### src/rtl/tree_accumulator.sv
// Accumulates adder-tree tile sums into a dot product, then rounds/saturates to IL.FL
// behind a valid/ready output. Define TREE_ACC_ROUND_EN for round-half-up; default truncates.
module tree_accumulator #(
  parameter int IL    = 8,
  parameter int FL    = 12,
  parameter int GUARD = 6
) (
  input  logic                       clk,
  input  logic                       reset,
  input  logic                       in_valid,
  output logic                       in_ready,
  input  logic [4+2*(IL+FL)-1:0]     in_data,
  input  logic                       in_last,
  output logic                       out_valid,
  input  logic                       out_ready,
  output logic [IL+FL-1:0]           out_data,
  output logic                       out_sat,
  output logic                       out_ovf
);

  localparam int IW = 4 + 2*(IL+FL);
  localparam int AW = IW + GUARD;
  localparam int OW = IL + FL;
  localparam int CW = GUARD + 1;

  localparam logic [CW-1:0]      CNT_MAX = {1'b1, {GUARD{1'b0}}};
  localparam logic signed [AW:0] MAXV    = {{(AW+2-OW){1'b0}}, {(OW-1){1'b1}}};
  localparam logic signed [AW:0] MINV    = {{(AW+2-OW){1'b1}}, {(OW-1){1'b0}}};

  typedef enum logic {ACCUM, FINAL} state_t;

  state_t                state_reg, state_next;
  logic signed [AW-1:0]  acc_reg;
  logic                  first_reg;
  logic [CW-1:0]         cnt_reg;
  logic                  ovf_reg;
  logic                  out_valid_reg;
  logic [OW-1:0]         out_data_reg;
  logic                  out_sat_reg;
  logic                  out_ovf_reg;

  logic                  accept;
  logic                  load;
  logic signed [AW-1:0]  in_ext;
  logic signed [AW:0]    acc_wide;
  logic signed [AW:0]    rnd_sum;
  logic signed [AW:0]    shifted;
  logic [OW-1:0]         conv_data;
  logic                  conv_sat;

  // Sign-extend the tree sum into the guard bits.
  assign in_ext[IW-1:0] = in_data;
  generate
    for (genvar gi = IW; gi < AW; gi++) begin : g_sext
      assign in_ext[gi] = in_data[IW-1];
    end
  endgenerate

  assign acc_wide = {acc_reg[AW-1], acc_reg};

`ifdef TREE_ACC_ROUND_EN
  localparam logic signed [AW:0] HALF = {{(AW+1-FL){1'b0}}, 1'b1, {(FL-1){1'b0}}};
  assign rnd_sum = acc_wide + HALF;
`else
  assign rnd_sum = acc_wide;
`endif

  assign shifted = rnd_sum >>> FL;

  always_comb begin
    conv_data = shifted[OW-1:0];
    conv_sat  = 1'b0;
    if (shifted > MAXV) begin
      conv_data = MAXV[OW-1:0];
      conv_sat  = 1'b1;
    end else if (shifted < MINV) begin
      conv_data = MINV[OW-1:0];
      conv_sat  = 1'b1;
    end
  end

  always_comb begin
    state_next = state_reg;
    in_ready   = (state_reg == ACCUM);
    accept     = in_valid && (state_reg == ACCUM);
    load       = (state_reg == FINAL) && (!out_valid_reg || out_ready);
    case (state_reg)
      ACCUM:   if (accept && in_last) state_next = FINAL;
      FINAL:   if (load)              state_next = ACCUM;
      default: state_next = ACCUM;
    endcase
  end

  always_ff @(posedge clk or negedge reset) begin
    if (!reset) begin
      state_reg     <= ACCUM;
      acc_reg       <= '0;
      first_reg     <= 1'b1;
      cnt_reg       <= '0;
      ovf_reg       <= 1'b0;
      out_valid_reg <= 1'b0;
      out_data_reg  <= '0;
      out_sat_reg   <= 1'b0;
      out_ovf_reg   <= 1'b0;
    end else begin
      state_reg <= state_next;
      if (accept) begin
        acc_reg   <= (first_reg ? '0 : acc_reg) + in_ext;
        first_reg <= 1'b0;
        if (cnt_reg == CNT_MAX) ovf_reg <= 1'b1;
        else                    cnt_reg <= cnt_reg + 1'b1;
      end
      // A load and a consume in the same cycle keep out_valid high with new data.
      if (load) begin
        first_reg     <= 1'b1;
        cnt_reg       <= '0;
        ovf_reg       <= 1'b0;
        out_valid_reg <= 1'b1;
        out_data_reg  <= conv_data;
        out_sat_reg   <= conv_sat;
        out_ovf_reg   <= ovf_reg;
      end else if (out_ready) begin
        out_valid_reg <= 1'b0;
      end
    end
  end

  assign out_valid = out_valid_reg;
  assign out_data  = out_data_reg;
  assign out_sat   = out_sat_reg;
  assign out_ovf   = out_ovf_reg;

endmodule
### config.mk
export PLATFORM = ihp-sg13g2
export DESIGN_NAME = tree_accumulator
export DESIGN_NICKNAME = d
export VERILOG_FILES = /design/src/rtl/tree_accumulator.sv
export SDC_FILE = /design/constraint.sdc
export NUM_CORES = 1
export LEC_CHECK = 0
export ABC_AREA = 1
export ABC_CLOCK_PERIOD_IN_PS = 3700
export BUFFER_PORTS_ARGS = -buffer_cell sg13g2_buf_2
export CORE_ASPECT_RATIO = 0.7
export CORE_MARGIN = 20
export CORE_UTILIZATION = 40
export DETAILED_ROUTE_END_ITERATION = 7
export PLACE_DENSITY = 0.68
export SETUP_SLACK_MARGIN = 0.1
export SYNTH_ARGS = -nofsm -noshare
export SYNTH_HDL_FRONTEND = slang
export SYNTH_SLANG_ARGS = --single-unit
### constraint.sdc
create_clock -name clk -period 3.7 [get_ports clk]
set_clock_uncertainty 0.05 [all_clocks]
set_input_delay 0.74 -clock clk [delete_from_list [all_inputs] [get_ports clk]]
set_output_delay 0.74 -clock clk [all_outputs]
set_load 0.05 [all_outputs]
### ihp-sg13g2_excerpts/config.mk
# Excerpt of ihp-sg13g2/config.mk
# A value set with ?= is a default, which the design's own settings replace.
export DONT_USE_CELLS += \
sg13g2_lgcp_1 \
sg13g2_sighold \
sg13g2_slgcp_1 \
sg13g2_dfrbp_2
export MIN_ROUTING_LAYER    ?= Metal2
export MAX_ROUTING_LAYER    ?= Metal5
### ihp-sg13g2_excerpts/tech.lef
# Excerpt of ihp-sg13g2/lef/sg13g2_tech.lef
LAYER Metal1
  TYPE ROUTING ;
  DIRECTION HORIZONTAL ;
  PITCH 0.42 ;
  WIDTH 0.16 ;
END Metal1
LAYER Metal2
  TYPE ROUTING ;
  DIRECTION VERTICAL ;
  PITCH 0.48 ;
  WIDTH 0.20 ;
END Metal2
LAYER Metal3
  TYPE ROUTING ;
  DIRECTION HORIZONTAL ;
  PITCH 0.42 ;
  WIDTH 0.20 ;
END Metal3
LAYER Metal4
  TYPE ROUTING ;
  DIRECTION VERTICAL ;
  PITCH 0.48 ;
  WIDTH 0.20 ;
END Metal4
LAYER Metal5
  TYPE ROUTING ;
  DIRECTION HORIZONTAL ;
  PITCH 0.42 ;
  WIDTH 0.20 ;
END Metal5
# Excerpt of ihp-sg13g2/lef/sg13g2_stdcell.lef
SITE CoreSite
  CLASS CORE ;
  SIZE 0.48 BY 3.78 ;
END CoreSite
### ihp-sg13g2_excerpts/setRC.tcl
# Excerpt of ihp-sg13g2/setRC.tcl
# kohm/um and pF/um, for estimates until the routed wires are extracted.
set_layer_rc -layer Metal2 -resistance 2.53519E-03 -capacitance 1.69121E-04
set_layer_rc -layer Metal3 -resistance 1.54329E-03 -capacitance 1.82832E-04
set_layer_rc -layer Metal4 -resistance 6.31424E-04 -capacitance 1.66454E-04
set_layer_rc -layer Metal5 -resistance 6.84051E-04 -capacitance 8.57431E-05
set_wire_rc -signal -resistance 2.07259E-03 -capacitance 1.73072E-04
set_wire_rc -clock -resistance 2.48603E-03 -capacitance 1.44812E-04
### ihp-sg13g2_excerpts/cells.lib
/* An excerpt, not the whole library; the values are those that the flow read. Cells: for some kinds
   of gate, the type with the most instances after synthesis (run 1). It also covers part of the
   worst setup path after layout (run 1). Delay tables are given for some arcs of that path. Of an
   arc's conditions, only those that set its delay on the path are kept. The other tables are
   samples, cut to their first index points. Other cells, attributes and tables are omitted. */
/* ihp-sg13g2/lib/sg13g2_stdcell_typ_1p20V_25C.lib */
library (sg13g2_stdcell_typ_1p20V_25C) {
  delay_model : table_lookup;
  capacitive_load_unit (1,pf);
  leakage_power_unit : "1pW";
  time_unit : "1ns";
  voltage_unit : "1V";
  nom_temperature : 25;
  nom_voltage : 1.2;
  operating_conditions (sg13g2_stdcell_typ_1p20V_25C) {
    process : 1;
    temperature : 25;
    voltage : 1.2;
  }
  power_lut_template (POWER_7x7ds1) {
    variable_1 : input_transition_time;
    variable_2 : total_output_net_capacitance;
  }
  lu_table_template (TIMING_DELAY_7x7ds1) {
    variable_1 : input_net_transition;
    variable_2 : total_output_net_capacitance;
  }
  cell (sg13g2_a21oi_1) {
    area : 9.072;
    cell_leakage_power : 114.477;
    pin (Y) {
      direction : "output";
      function : "!((A1*A2)+B1)";
      internal_power () {
        related_pin : "B1";
        rise_power (POWER_7x7ds1) {
          index_1 ("0.0186, 0.0966, 0.174");
          index_2 ("0.001, 0.0234, 0.039");
          values ( \
            "0.00220478, 0.00264468, 0.0026041", \
            "0.00214634, 0.00240001, 0.00244723", \
            "0.00229774, 0.00232475, 0.00238325" \
          );
        }
      }
    }
    pin (A1) {
      direction : "input";
      capacitance : 0.00301392;
    }
    pin (A2) {
      direction : "input";
      capacitance : 0.00304949;
    }
    pin (B1) {
      direction : "input";
      capacitance : 0.00287829;
    }
  }
  cell (sg13g2_inv_1) {
    area : 5.4432;
    cell_leakage_power : 63.0032;
    pin (Y) {
      direction : "output";
      function : "!(A)";
    }
    pin (A) {
      direction : "input";
      capacitance : 0.00286745;
    }
  }
  cell (sg13g2_nand2_1) {
    area : 7.2576;
    cell_leakage_power : 81.2456;
    pin (Y) {
      direction : "output";
      function : "!(A*B)";
    }
    pin (A) {
      direction : "input";
      capacitance : 0.00288593;
    }
    pin (B) {
      direction : "input";
      capacitance : 0.00297812;
    }
  }
  cell (sg13g2_nand3_1) {
    area : 9.072;
    pin (Y) {
      direction : "output";
      function : "!(A*B*C)";
      timing () {
        related_pin : "A";
        timing_sense : negative_unate;
        timing_type : combinational;
        cell_fall (TIMING_DELAY_7x7ds1) {
          index_1 ("0.0186, 0.0966, 0.174, 0.3294, 0.6408, 1.263, 2.5074");
          index_2 ("0.001, 0.0234, 0.039, 0.0648, 0.108, 0.18, 0.3");
          values ( \
            "0.0439296, 0.180243, 0.273306, 0.426913, 0.684112, 1.11264, 1.82685", \
            "0.0694206, 0.217081, 0.310674, 0.464647, 0.722055, 1.15111, 1.86538", \
            "0.0856332, 0.252329, 0.347774, 0.502035, 0.759518, 1.18809, 1.90242", \
            "0.108146, 0.311207, 0.416124, 0.575859, 0.834069, 1.2623, 1.97746", \
            "0.140848, 0.401689, 0.527262, 0.708536, 0.98259, 1.41476, 2.12781", \
            "0.187646, 0.531913, 0.692326, 0.915855, 1.23504, 1.70455, 2.43509", \
            "0.254861, 0.712685, 0.926169, 1.21319, 1.61689, 2.17871, 2.99382" \
          );
        }
      }
    }
    pin (A) {
      direction : "input";
      capacitance : 0.00287977;
    }
    pin (B) {
      direction : "input";
      capacitance : 0.00300949;
    }
    pin (C) {
      direction : "input";
      capacitance : 0.00297917;
    }
  }
  cell (sg13g2_nor2_1) {
    area : 7.2576;
    cell_leakage_power : 82.9235;
    pin (Y) {
      direction : "output";
      function : "!(A+B)";
    }
    pin (A) {
      direction : "input";
      capacitance : 0.00304068;
    }
    pin (B) {
      direction : "input";
      capacitance : 0.00291906;
    }
  }
  cell (sg13g2_xnor2_1) {
    area : 14.5152;
    pin (Y) {
      direction : "output";
      function : "!(A^B)";
      timing () {
        related_pin : "B";
        timing_sense : positive_unate;
        timing_type : combinational;
        when : "A";
        cell_rise (TIMING_DELAY_7x7ds1) {
          index_1 ("0.0186, 0.0966, 0.174, 0.3294, 0.6408, 1.263, 2.5074");
          index_2 ("0.001, 0.0234, 0.039, 0.0648, 0.108, 0.18, 0.3");
          values ( \
            "0.0680719, 0.134896, 0.177704, 0.248856, 0.36832, 0.567506, 0.899342", \
            "0.100331, 0.168662, 0.211868, 0.283028, 0.402285, 0.601294, 0.933372", \
            "0.121679, 0.190904, 0.234317, 0.305513, 0.424818, 0.623668, 0.955764", \
            "0.151833, 0.223555, 0.266759, 0.337825, 0.457747, 0.656362, 0.988317", \
            "0.193827, 0.272249, 0.315637, 0.386263, 0.505466, 0.704191, 1.03646", \
            "0.248798, 0.339586, 0.384086, 0.45566, 0.573466, 0.77121, 1.1025", \
            "0.320612, 0.432492, 0.480335, 0.552726, 0.672576, 0.87284, 1.20327" \
          );
        }
      }
    }
    pin (A) {
      direction : "input";
      capacitance : 0.00562179;
    }
    pin (B) {
      direction : "input";
      capacitance : 0.00508831;
    }
  }
}
**The excerpt's cells in the synthesized netlist (run 1)**

Cells by type:

| cell type | count | total area (sq um) |
|---|---|---|
| inv_1 | 179 | 974.3 |
| a21oi_1 | 128 | 1161.2 |
| nor2_1 | 127 | 921.7 |
| nand2_1 | 96 | 696.7 |
| xnor2_1 | 35 | 508.0 |
| nand3_1 | 30 | 272.2 |
| other types (20) | 332 | 6540.8 |
| all cells | 927 | 11075.0 |

**Worst setup path after layout (run 1), arc by arc**

With extracted wires. A load is pins plus wire; the timer also models wire resistance, so a delay can differ from the table's value at that load.

- Kind: input -> register
- Arrival at the input port: 0.7400 ns

Arc by arc:

| cell type | timing arc | edges | wire delay to the input (ns) | input slew (ns) | fanout | load (pF) | cell delay (ns) |
|---|---|---|---|---|---|---|---|
| buf_2 | A to X | rise to rise | 0.0001 | 0.0002 | 2 | 0.0076 | 0.0574 |
| nand3_1 | C to Y | rise to fall | 0.0001 | 0.0262 | 3 | 0.0140 | 0.1387 |
| o21ai_1 | A1 to Y | fall to rise | 0.0001 | 0.1464 | 2 | 0.0138 | 0.2021 |
| nand2_2 | A to Y | rise to fall | 0.0001 | 0.1714 | 1 | 0.0070 | 0.0789 |
| nand2_2 | A to Y | fall to rise | 0.0001 | 0.0571 | 2 | 0.0122 | 0.0487 |
| nand2_2 | A to Y | rise to fall | 0.0001 | 0.0544 | 1 | 0.0067 | 0.0511 |
| nand2_2 | A to Y | fall to rise | 0.0001 | 0.0429 | 2 | 0.0140 | 0.0471 |
| nand2_2 | A to Y | rise to fall | 0.0002 | 0.0575 | 2 | 0.0117 | 0.0641 |
| nand2_2 | A to Y | fall to rise | 0.0001 | 0.0577 | 2 | 0.0073 | 0.0405 |
| nand3_1 | A to Y | rise to fall | 0.0000 | 0.0331 | 3 | 0.0153 | 0.1369 |
| nand2_2 | A to Y | fall to rise | 0.0001 | 0.1486 | 2 | 0.0074 | 0.0598 |
| nand3_1 | A to Y | rise to fall | 0.0000 | 0.0476 | 1 | 0.0066 | 0.0883 |
| [... 11 more ...] | -- | -- | -- | -- | -- | -- | -- |
| nand2_2 | A to Y | rise to fall | 0.0001 | 0.0486 | 1 | 0.0072 | 0.0505 |
| nand2_2 | A to Y | fall to rise | 0.0001 | 0.0389 | 3 | 0.0176 | 0.0514 |
| nand2_2 | A to Y | rise to fall | 0.0002 | 0.0580 | 1 | 0.0069 | 0.0526 |
| nand2_2 | A to Y | fall to rise | 0.0001 | 0.0389 | 2 | 0.0137 | 0.0454 |
| nand2_2 | A to Y | rise to fall | 0.0000 | 0.0482 | 1 | 0.0068 | 0.0495 |
| nand2_2 | A to Y | fall to rise | 0.0001 | 0.0375 | 3 | 0.0220 | 0.0578 |
| nand2_2 | A to Y | rise to fall | 0.0002 | 0.0697 | 1 | 0.0070 | 0.0564 |
| nand2b_2 | B to Y | fall to rise | 0.0001 | 0.0428 | 4 | 0.0256 | 0.0655 |
| nand2_2 | A to Y | rise to fall | 0.0003 | 0.0688 | 2 | 0.0088 | 0.0606 |
| o21ai_1 | A2 to Y | fall to rise | 0.0000 | 0.0454 | 1 | 0.0067 | 0.1090 |
| xnor2_1 | B to Y | rise to rise | 0.0000 | 0.1012 | 1 | 0.0059 | 0.1164 |
| a21oi_1 | A1 to Y | rise to fall | 0.0001 | 0.0893 | 1 | 0.0061 | 0.0902 |

- Data arrival time: 3.1606 ns
- Data required time: 3.8096 ns
- Path slack: 0.6491 ns

==> results of run 1 <==
[final cells by class]
class                   count  area (µm²)
fillers                  1702       14400
clock buffers              17         749
multi-input cells         634        5760
clock inverters            13        70.8
flip-flops and latches     83        4070
repair buffers            123        1020
inverters                 180         985
[logic make-up after synthesis]
group	count (synthesis)	share of synthesized area
AND/OR/NAND/NOR	400	0.304
XOR/XNOR	45	0.0590
AO/OA/AOI/OAI	189	0.158
flip-flops	83	0.367
buffers and inverters	210	0.113
[cell usage after synthesis]
cell / number
nor2_2: 1
nor2_1: 127
nand2_1: 96
inv_4: 1
nand3_1: 30
a221oi_1: 5
xnor2_1: 35
nand3b_1: 3
a21oi_1: 128
and2_1: 10
o21ai_1: 54
and3_1: 1
nor3_1: 41
nor2b_1: 11
inv_1: 179
dfrbpq_1: 83
xor2_1: 10
nor4_1: 4
buf_1: 25
buf_4: 4
nand2_2: 53
buf_8: 1
nand2b_1: 15
nand4_1: 7
a22oi_1: 2
nand2b_2: 1
[final timing paths]
check	startpoint	depth (start not counted)	slack [ps]	endpoint
max reg2reg	first_reg	35	820	acc_reg[38]
min	out_ovf	2	240	out_ovf
max in group asynchronous	reset	4	2170	acc_reg[14]
min reg2reg	out_ovf	2	240	out_ovf
min in group asynchronous	reset	1	660	out_data[19]
max	in_data[0]	35	650	acc_reg[38]
[stage by stage]
stage                     instances  total power [mW]  setup slack (ps)  instance area [µm²]  hold WS (ps)
final                          1050              5.29               649                12700           242
after global routing           1050              5.67               394                12700           256
after CTS                      1050              5.31               681                12700           244
after detailed placement       1020              4.32               381                11800           235
after global placement         1020              4.27               468                11800           231
after floorplan                 927              3.74               745                11100           226
[worst max-delay path: cells and delay by family]
| kind | cells | cell delay, ps |
|---|---|---|
| xor gates and xnor gates | 1 | 120 |
| AOI/OAI and AO/OA | 3 | 400 |
| and+or+nand+nor | 30 | 1850 |
| buffers and inverters | 1 | 60 |
[routing by layer]
metal | vias to the layer above | global-route usage | part of all wire
Metal1 | 3213 | - | -
Metal2 | 2585 | 0.156 | 0.47
Metal4 | 0 | 0 | 0.014
Metal3 | 70 | 0.134 | 0.52
Metal5 | - | 0 | 0
[power groups by stage]
| stage | Clock (mW) | Combinational [mW] | Sequential [mW] |
|---|---|---|---|
| after floorplan | 0 | 1.65 | 2.09 |
| after global placement | 0 | 2.31 | 1.97 |
| after detailed placement | 0 | 2.34 | 1.97 |
| after CTS | 0.986 | 2.36 | 1.96 |
| after global routing | 1.02 | 2.65 | 2.00 |
| final | 0.965 | 2.36 | 1.96 |
==> impl_results.md, run 1 <==
* Initial Util at 0.410
* Relative slew slack at 0.849
* Hold Vio Cnt, Final at 0
* Total CTS buffers at 17
* First-pass GRT wire length at 36,600 µm
* Clock power frac at 0.182
* Synth area leaders: dfrbpq_1, a21oi_1, inv_1
* Die footprint at 42,800 µm²
* CP max stage cell: o21ai_1
* Worst-path fanout max at 4
* Type of the worst setup path: input pin to flop
* Pleak at 952 nW
* Unrepaired setup endpoints after global routing: false
* FF+latch count, synth at 83
* Port bufs at 72
* Internal Pwr Total at 3.26 mW
* Share of layout cells above drive strength 1 at 0.138
* Largest area contributor in the synthesized netlist: dfrbpq_1
* Ant diodes at 0
* Worst vdd ir at 12.7 mV
* Sequential share of power at 0.371
* Critical Path Source Type: input pin
* Area grow syn2layout at 14.3%
* Synth top area share at 0.367
* Routed wl Metal3 at 11,700 µm
* Vias at 5,868
* MaxCap Viol Count at 0
* Wire length on Metal4 at 324 µm
* Clock Sinks at 83
* Routed Antenna Nets at 0
* Die W at 239 µm
* DR WL/cell at 21.6 µm
* Reg clk slew, reported paths at 30 ps
* Root Driver: buf_8
* Post-Syn Instances at 927
* First drt pass iteration count at 4
* Commonest non-fill, non-tap cell in the layout: inv_1
* Final core occ at 0.468
* CTS tree: done
* Comb power frac at 0.447
* Commonest cells after routing, fill and taps aside: inv_1, a21oi_1, nor2_1, nand2_1, dfrbpq_1
* Nets at 1,088
* Synth Warn # at 1
* Taps Inserted at 0
* CP required at 3810 ps
* H-Tree Level Count at 4
* Switching Fraction at 0.383
* Share of the yosys chip area belonging to registers at 0.367
* I/O Pins at 73
* Worst-skew pair later-pin latency at 290 ps
* Post-DR vias/cell at 5.59
* Vias in the first global route at 6,207
* CP Data Arrival Time at 3160 ps
* Fmax at 0.328 GHz
* PwrDens at 418 nW/µm²
* Row count at 36
* Post_cts resized at 0
* Clock Tree Buf Depth at 2
* Syn avg cell area at 11.9 µm²
* Max Slew Vio Count at 0
* Fin crit share at 0.825
* GR Util All Layers at 0.0721
* Post-Syn Area at 11,100 µm²
* Metal2 WL at 10,600 µm
* Setup-failing EPs final at 0
* Total gr overflow at 0
* Tightest Pin Transition at 379 ps
* Max-fanout violation count at 1
* Hold buffer count at CTS at 0
* Post-CTS setup repair buffer count at 0
* Min Tclk post-route at 3050 ps
* HP Class: flop to flop
* Hpwl dp at 18,700 µm
* Violation count after the first detailed-route iteration at 191
* Crit end category: flop
* DRC at 0
* Flip-flop count of the largest register after layout at 50
* Core area at 27,000 µm²
* Max incr delay on CP at 200 ps
* Total Wirelength at 22,700 µm
* Die height at 179 µm
* Routability cong. at 0.490
* Initial antenna violation count at 0
* Failing checks: max-fanout violations
* Status: complete, but fails checks
* Switching pwr at 2.03 mW
* Setup tns final at 0 ps
* Largest net degree at the start of global routing at 17
* CP dominant cell by count: nand2_2
* Yosys cell types at 26
* Syn Nets at 976
No activity file was read; power rests on OpenSTA's default activity.
==> run 2: changes to the inputs <==
ABC_CLOCK_PERIOD_IN_PS = 3200   (was 3700)
clock period = 3.2 ns   (was 3.7 ns; I/O delays follow)
==> impl_results.md, run 2 (synthesized netlist as in run 1, its figures left out) <==
* Status: complete, but fails checks
* Failing checks: max-fanout violations
* Hold Vio Cnt, Final at 0 (unchanged)
* Vias in the first global route at 6,163 (-0.71%)
* Port bufs at 72 (unchanged)
* Setup tns final at 0 ps (unchanged)
* Pleak at 951 nW (-0.12%)
* Setup-failing EPs final at 0 (unchanged)
* Die footprint at 42,800 µm² (unchanged)
* H-Tree Level Count at 4 (unchanged)
* Die W at 239 µm (unchanged)
* Relative slew slack at 0.855 (+0.00587)
* Clock Sinks at 83 (unchanged)
* Internal Pwr Total at 3.77 mW (+16%)
* I/O Pins at 73 (unchanged)
* Routability cong. at 0.490 (+0.12%)
* Root Driver: buf_8
* Reg clk slew, reported paths at 30 ps (about the same)
* Clock Tree Buf Depth at 2 (unchanged)
* Worst-skew pair later-pin latency at 300 ps (about the same)
* Hold buffer count at CTS at 0 (unchanged)
* Unrepaired setup endpoints after global routing: false
* Post_cts resized at 0 (unchanged)
* Post-DR vias/cell at 5.52 (-1.2%)
* Area grow syn2layout at 14.3% (about the same)
* Setup WS post-layout at 336 ps (-313 ps)
* Share of layout cells above drive strength 1 at 0.139 (+0.000952)
* R2R setup slack at 410 ps (-410 ps)
* Total CTS buffers at 17 (unchanged)
* Nets at 1,088 (unchanged)
* Ant diodes at 0 (unchanged)
* Total gr overflow at 0 (unchanged)
* Min Tclk post-route at 2860 ps
* Vias at 5,797 (-1.2%)
* First-pass GRT wire length at 35,500 µm (-3.0%)
* Crit end category: flop
* Switching pwr at 2.32 mW (+15%)
* CP Data Arrival Time at 2990 ps (-170 ps)
* Final instance area at 12,700 µm² (about the same)
* Fin crit share at 0.895
* Violation count after the first detailed-route iteration at 222 (+16%)
* Initial antenna violation count at 0 (unchanged)
* Fmax at 0.349 GHz
* Initial Util at 0.410 (unchanged)
* Max Slew Vio Count at 0 (unchanged)
* DRC at 0 (unchanged)
* Tightest Pin Transition at 364 ps (-14.7 ps)
* Routed Antenna Nets at 0 (unchanged)
* Final hold slack at 242 ps (+0.336 ps)
* Row count at 36 (unchanged)
* Fin cells at 1,050 (unchanged)
* Total Wirelength at 22,100 µm (-2.5%)
* CP required at 3330 ps (-480 ps)
* Clock power frac at 0.184 (+0.002)
* CP max stage cell: o21ai_1
* CTS tree: done
* Commonest cells after routing, fill and taps aside: inv_1, a21oi_1, nor2_1, nand2_1, dfrbpq_1
* Flip-flop count of the largest register after layout at 50 (unchanged)
* Sequential share of power at 0.372 (about the same)
* Worst vdd ir at 6.76 mV (-47%)
* MaxCap Viol Count at 0 (unchanged)
* Placed Instances at 1,020 (unchanged)
* Post-DP Area at 11,800 µm² (unchanged)
* First drt pass iteration count at 7 (+3)
* DP Worst Slack at 48.9 ps (-332 ps)
* Switching Fraction at 0.381 (-0.00208)
* Type of the worst setup path: input pin to flop
* PwrDens at 482 nW/µm² (+15%)
* Worst-path fanout max at 4 (unchanged)
* R2R cell count at 38 (+8.6%)
* Max-fanout violation count at 1 (unchanged)
* Largest net degree at the start of global routing at 17 (unchanged)
* Hpwl dp at 18,100 µm (-3.0%)
* RR Endpoint: acc_reg[49]
* DR WL/cell at 21.0 µm (-2.5%)
* Worst Setup EP: acc_reg[49]
* Crit. Startpoint: in_data[0]
* Core area at 27,000 µm² (unchanged)
* Taps Inserted at 0 (unchanged)
* Max incr delay on CP at 180 ps (-20 ps)
* Commonest non-fill, non-tap cell in the layout: inv_1
* HP Class: flop to flop
* GR Util All Layers at 0.0703 (-0.00179)
* Comb power frac at 0.444 (-0.003)
* Die height at 179 µm (unchanged)
* RR Startpoint: first_reg
* Critical Path Source Type: input pin
* Post-CTS setup repair buffer count at 0 (unchanged)
* CP dominant cell by count: nand2_2
[run 2: cell count changes in the layout (fill, tap and decap cells not counted)]
cell and delta:
buf_1 -1, buf_2 +1
[run 2: how the worst min path moves through the flow]
stage | startpoint | endpoint | slack [ps] | cells past startpoint
6_report | out_ovf | out_ovf | 240 | 2
5_1_grt | out_data[19] | out_data[19] | 250 | 2
4_1_cts | out_data[19] | out_data[19] | 240 | 2
3_5_place_dp | out_data[19] | out_data[19] | 230 | 2
3_3_place_gp | out_data[19] | out_data[19] | 230 | 2
2_1_floorplan | cnt_reg[5] | cnt_reg[5] | 230 | 1
[run 2: worst max-delay path: cells and delay by family]
kind | cells | cell delay (ps)
AOI/OAI and AO/OA | 1 | 180
buffers and inverters | 1 | 60
and+or+nand+nor | 36 | 2100
[run 2: metrics by stage]
step                power, mW   util
detailed placement       4.97  0.438
global route             6.53  0.468
CTS                      6.12  0.468
finish                   6.10  0.468
floorplan                4.33      -
global placement         4.94  0.438
[run 2: layout make-up]
class | count | area (µm²)
inverters | 180 | 985
flip-flops and latches | 83 | 4070
fillers | 1702 | 14400
clock buffers | 17 | 749
clock inverters | 13 | 70.8
repair buffers | 123 | 1030
multi-input cells | 634 | 5760
[run 2: layer usage]
metal	up-vias	wire length, µm	track usage
Metal1	3205	-	-
Metal2	2535	10500	0.151
Metal3	50	11400	0.132
Metal4	7	191	0.000105
Metal5	-	55	0
[run 2: power by group through the flow]
stage	Clock (mW)	Combinational, mW	Sequential [mW]
after floorplan	0	1.91	2.42
after global placement	0	2.67	2.27
after detailed placement	0	2.69	2.28
after CTS	1.14	2.71	2.27
after global routing	1.19	3.04	2.31
final	1.12	2.71	2.27
==> run 3: changes to the inputs <==
ABC_AREA = unset   (was 1)
PLACE_DENSITY = 0.67   (was 0.68)
==> impl_results.md, run 3 <==
* RR Startpoint: first_reg
* R2R cell count at 15 (-61%)
* Max-fanout violation count at 1 (unchanged)
* Flip-flop count of the largest register after layout at 50 (unchanged)
* Status: complete, but fails checks
* Taps Inserted at 0 (unchanged)
* Placed Instances at 1,375 (+35%)
* Fin cells at 1,405 (+34%)
* Main synth FF type: dfrbpq_1
* Commonest cells after routing, fill and taps aside: o21ai_1, buf_1, a21oi_1, nand2_1, inv_1
* DR WL/cell at 25.3 µm (+20%)
* Unrepaired setup endpoints after global routing: false
* Hpwl dp at 28,300 µm (+57%)
* Largest net degree at the start of global routing at 17 (unchanged)
* Post-DR vias/cell at 6.57 (+19%)
* Post-CTS setup repair buffer count at 0 (unchanged)
* Setup-failing EPs final at 0 (unchanged)
* Min Tclk post-route at 2630 ps (-234 ps)
* Area grow syn2layout at 6.56%
* DP Worst Slack at 402 ps (+353 ps)
* Die footprint at 57,100 µm² (+33%)
* Syn Nets at 1,359 (+39%)
* Commonest non-fill, non-tap cell in the layout: o21ai_1
* Yosys cell types at 38 (+46%)
* Comb power frac at 0.517 (+0.073)
* RR Endpoint: acc_reg[44]
* Synth top area share at 0.258 (-0.109)
* Worst Setup EP: acc_reg[44]
* Post-Syn Area at 15,700 µm² (+42%)
* Type of the worst setup path: flop to flop
* CP required at 3310 ps (-20 ps)
* Critical Path Source Type: flop
* Port bufs at 72 (unchanged)
* Fin crit share at 0.822 (-0.0730)
* Total CTS buffers at 17 (unchanged)
* Failing checks: max-fanout violations
* Hold buffer count at CTS at 0 (unchanged)
* Clock Tree Buf Depth at 2 (unchanged)
* Row count at 43 (+19%)
* Post-DP Area at 15,900 µm² (+35%)
* Die W at 277 µm (+16%)
* Crit end category: flop
* MaxCap Viol Count at 0 (unchanged)
* Routability cong. at 0.500 (+2.0%)
* Nets at 1,443 (+33%)
* Ant diodes at 0 (unchanged)
* DRC at 0 (unchanged)
* Tightest Pin Transition at 525 ps (+161 ps)
* Share of the yosys chip area belonging to registers at 0.258 (-0.109)
* Clock Sinks at 83 (unchanged)
* Largest area contributor in the synthesized netlist: dfrbpq_1
* Core area at 38,500 µm² (+42%)
* Clock power frac at 0.156 (-0.028)
* Max Slew Vio Count at 0 (unchanged)
* R2R setup slack at 570 ps (+160 ps)
* First-pass GRT wire length at 56,600 µm (+59%)
* Worst vdd ir at 5.61 mV (-17%)
* Routed Antenna Nets at 0 (unchanged)
* Global routing's busiest layer: Metal2
* Final hold slack at 245 ps (+2.71 ps)
* H-Tree Level Count at 4 (unchanged)
* Die height at 206 µm (+15%)
* Worst-path fanout max at 8 (+4)
* Root Driver: buf_8
* Switching Fraction at 0.421 (+0.0399)
* Worst-skew pair later-pin latency at 300 ps (about the same)
* Grt Metal4 use at 0.00145 (+0.00135)
* Share of layout cells above drive strength 1 at 0.0762 (-0.0629)
* Sequential share of power at 0.327 (-0.045)
* Synth cell count leaders: o21ai_1, a21oi_1, nand2_1, nor2_1, dfrbpq_1
* Vias at 9,235 (+59%)
* Metal3 GRT Util at 0.151 (+0.0194)
* Final instance area at 16,800 µm² (+32%)
* FF+latch count, synth at 83 (unchanged)
* Vias in the first global route at 9,163 (+49%)
* Fmax at 0.380 GHz (+8.9%)
* Initial Util at 0.409 (-0.000526)
* Setup WS post-layout at 570 ps (+234 ps)
* Switching pwr at 3.08 mW (+33%)
* Reg clk slew, reported paths at 30 ps (about the same)
* PwrDens at 437 nW/µm² (-9.4%)
* Synth Warn # at 1 (unchanged)
* GR Util All Layers at 0.0821 (+0.0119)
* Synth area leaders: dfrbpq_1, o21ai_1, a21oi_1
* CP Data Arrival Time at 2740 ps (-250 ps)
* Grt Metal2 use at 0.178 (+0.0265)
* Initial antenna violation count at 0 (unchanged)
* Violation count after the first detailed-route iteration at 429 (+93%)
* Setup tns final at 0 ps (unchanged)
* Hold Vio Cnt, Final at 0 (unchanged)
* Internal Pwr Total at 4.24 mW (+12%)
* I/O Pins at 73 (unchanged)
* First drt pass iteration count at 4 (-3)
* HP Class: flop to flop
* Total gr overflow at 0 (unchanged)
* Syn avg cell area at 12.0 µm² (+0.52%)
* Post-Syn Instances at 1,310 (+41%)
* Total Wirelength at 35,600 µm (+61%)
* Crit. Startpoint: first_reg
* Pleak at 1420 nW (+49%)
* Post_cts resized at 0 (unchanged)
* Relative slew slack at 0.791 (-0.0641)
* CTS tree: done
* Most frequent cell after synthesis: o21ai_1
-- run 3: changes by cell type in the layout (fill, tap and decap cells not counted), sizes merged, moves of 23 or more --
cell | previous run | this run
nand2 | 149 | 106
nor2 | 128 | 88
a22oi | 2 | 64
or2 | 0 | 23
inv | 193 | 94
nor2b | 11 | 50
mux2 | 0 | 24
buf | 140 | 226
nand3 | 30 | 79
and2 | 10 | 41
o21ai | 54 | 214
-- run 3: how the worst min path moves through the flow --
stage	from	to	slack [ps]	cells past startpoint
floorplan	ovf_reg	ovf_reg	210	2
global placement	acc_reg[0]	acc_reg[0]	240	2
detailed placement	acc_reg[0]	acc_reg[0]	240	2
CTS	acc_reg[0]	acc_reg[0]	240	2
global route	out_data[14]	out_data[14]	270	2
finish	acc_reg[0]	acc_reg[0]	240	2
-- run 3: cell families after synthesis --
logic type	share of synthesized area
compound gates	0.269
simple gates	0.271
mux	0.0277
flops	0.258
xor+xnor	0.0535
buf+inv	0.120
-- run 3: per-layer routing --
metal,part of all wire,routed length [µm]
Metal2,0.46,16400
Metal3,0.51,18000
Metal4,0.032,1160
Metal5,0.0025,89
-- run 3: area by class of cell --
cell class / instances / area, µm²
fillers: 2517 / 21700
multi-input cells: 1002 / 9780
flip-flops and latches: 83 / 4070
repair buffers: 209 / 1650
clock buffers: 17 / 749
inverters: 81 / 450
clock inverters: 13 / 70.8
-- run 3: power groups by stage --
stage / sequential, mW / clock, mW / combinational (mW)
2_1_floorplan: 2.40 / 0 / 2.98
3_3_place_gp: 2.39 / 0 / 3.66
3_5_place_dp: 2.40 / 0 / 3.73
4_1_cts: 2.39 / 1.17 / 3.75
5_1_grt: 2.44 / 1.21 / 4.20
6_report: 2.39 / 1.14 / 3.78
-- run 3: critical path, cell delays in order (launching register included) --
cell and delay [ps]:
dfrbpq_1 230, buf_2 150, buf_1 130, buf_1 160, nand3_1 70, nand4_1 170
nor2_1 110, a21oi_2 130, and4_2 150, o21ai_1 260, a21oi_2 130, o21ai_1 210
a21oi_2 140, o21ai_1 120, nand3_1 100, a221oi_1 160
-- run 3: per-stage QoR --
stage                util  power, mW
CTS                 0.436       7.31
floorplan               -       5.37
global placement    0.415       6.05
global route        0.436       7.85
finish              0.436       7.32
detailed placement  0.415       6.13
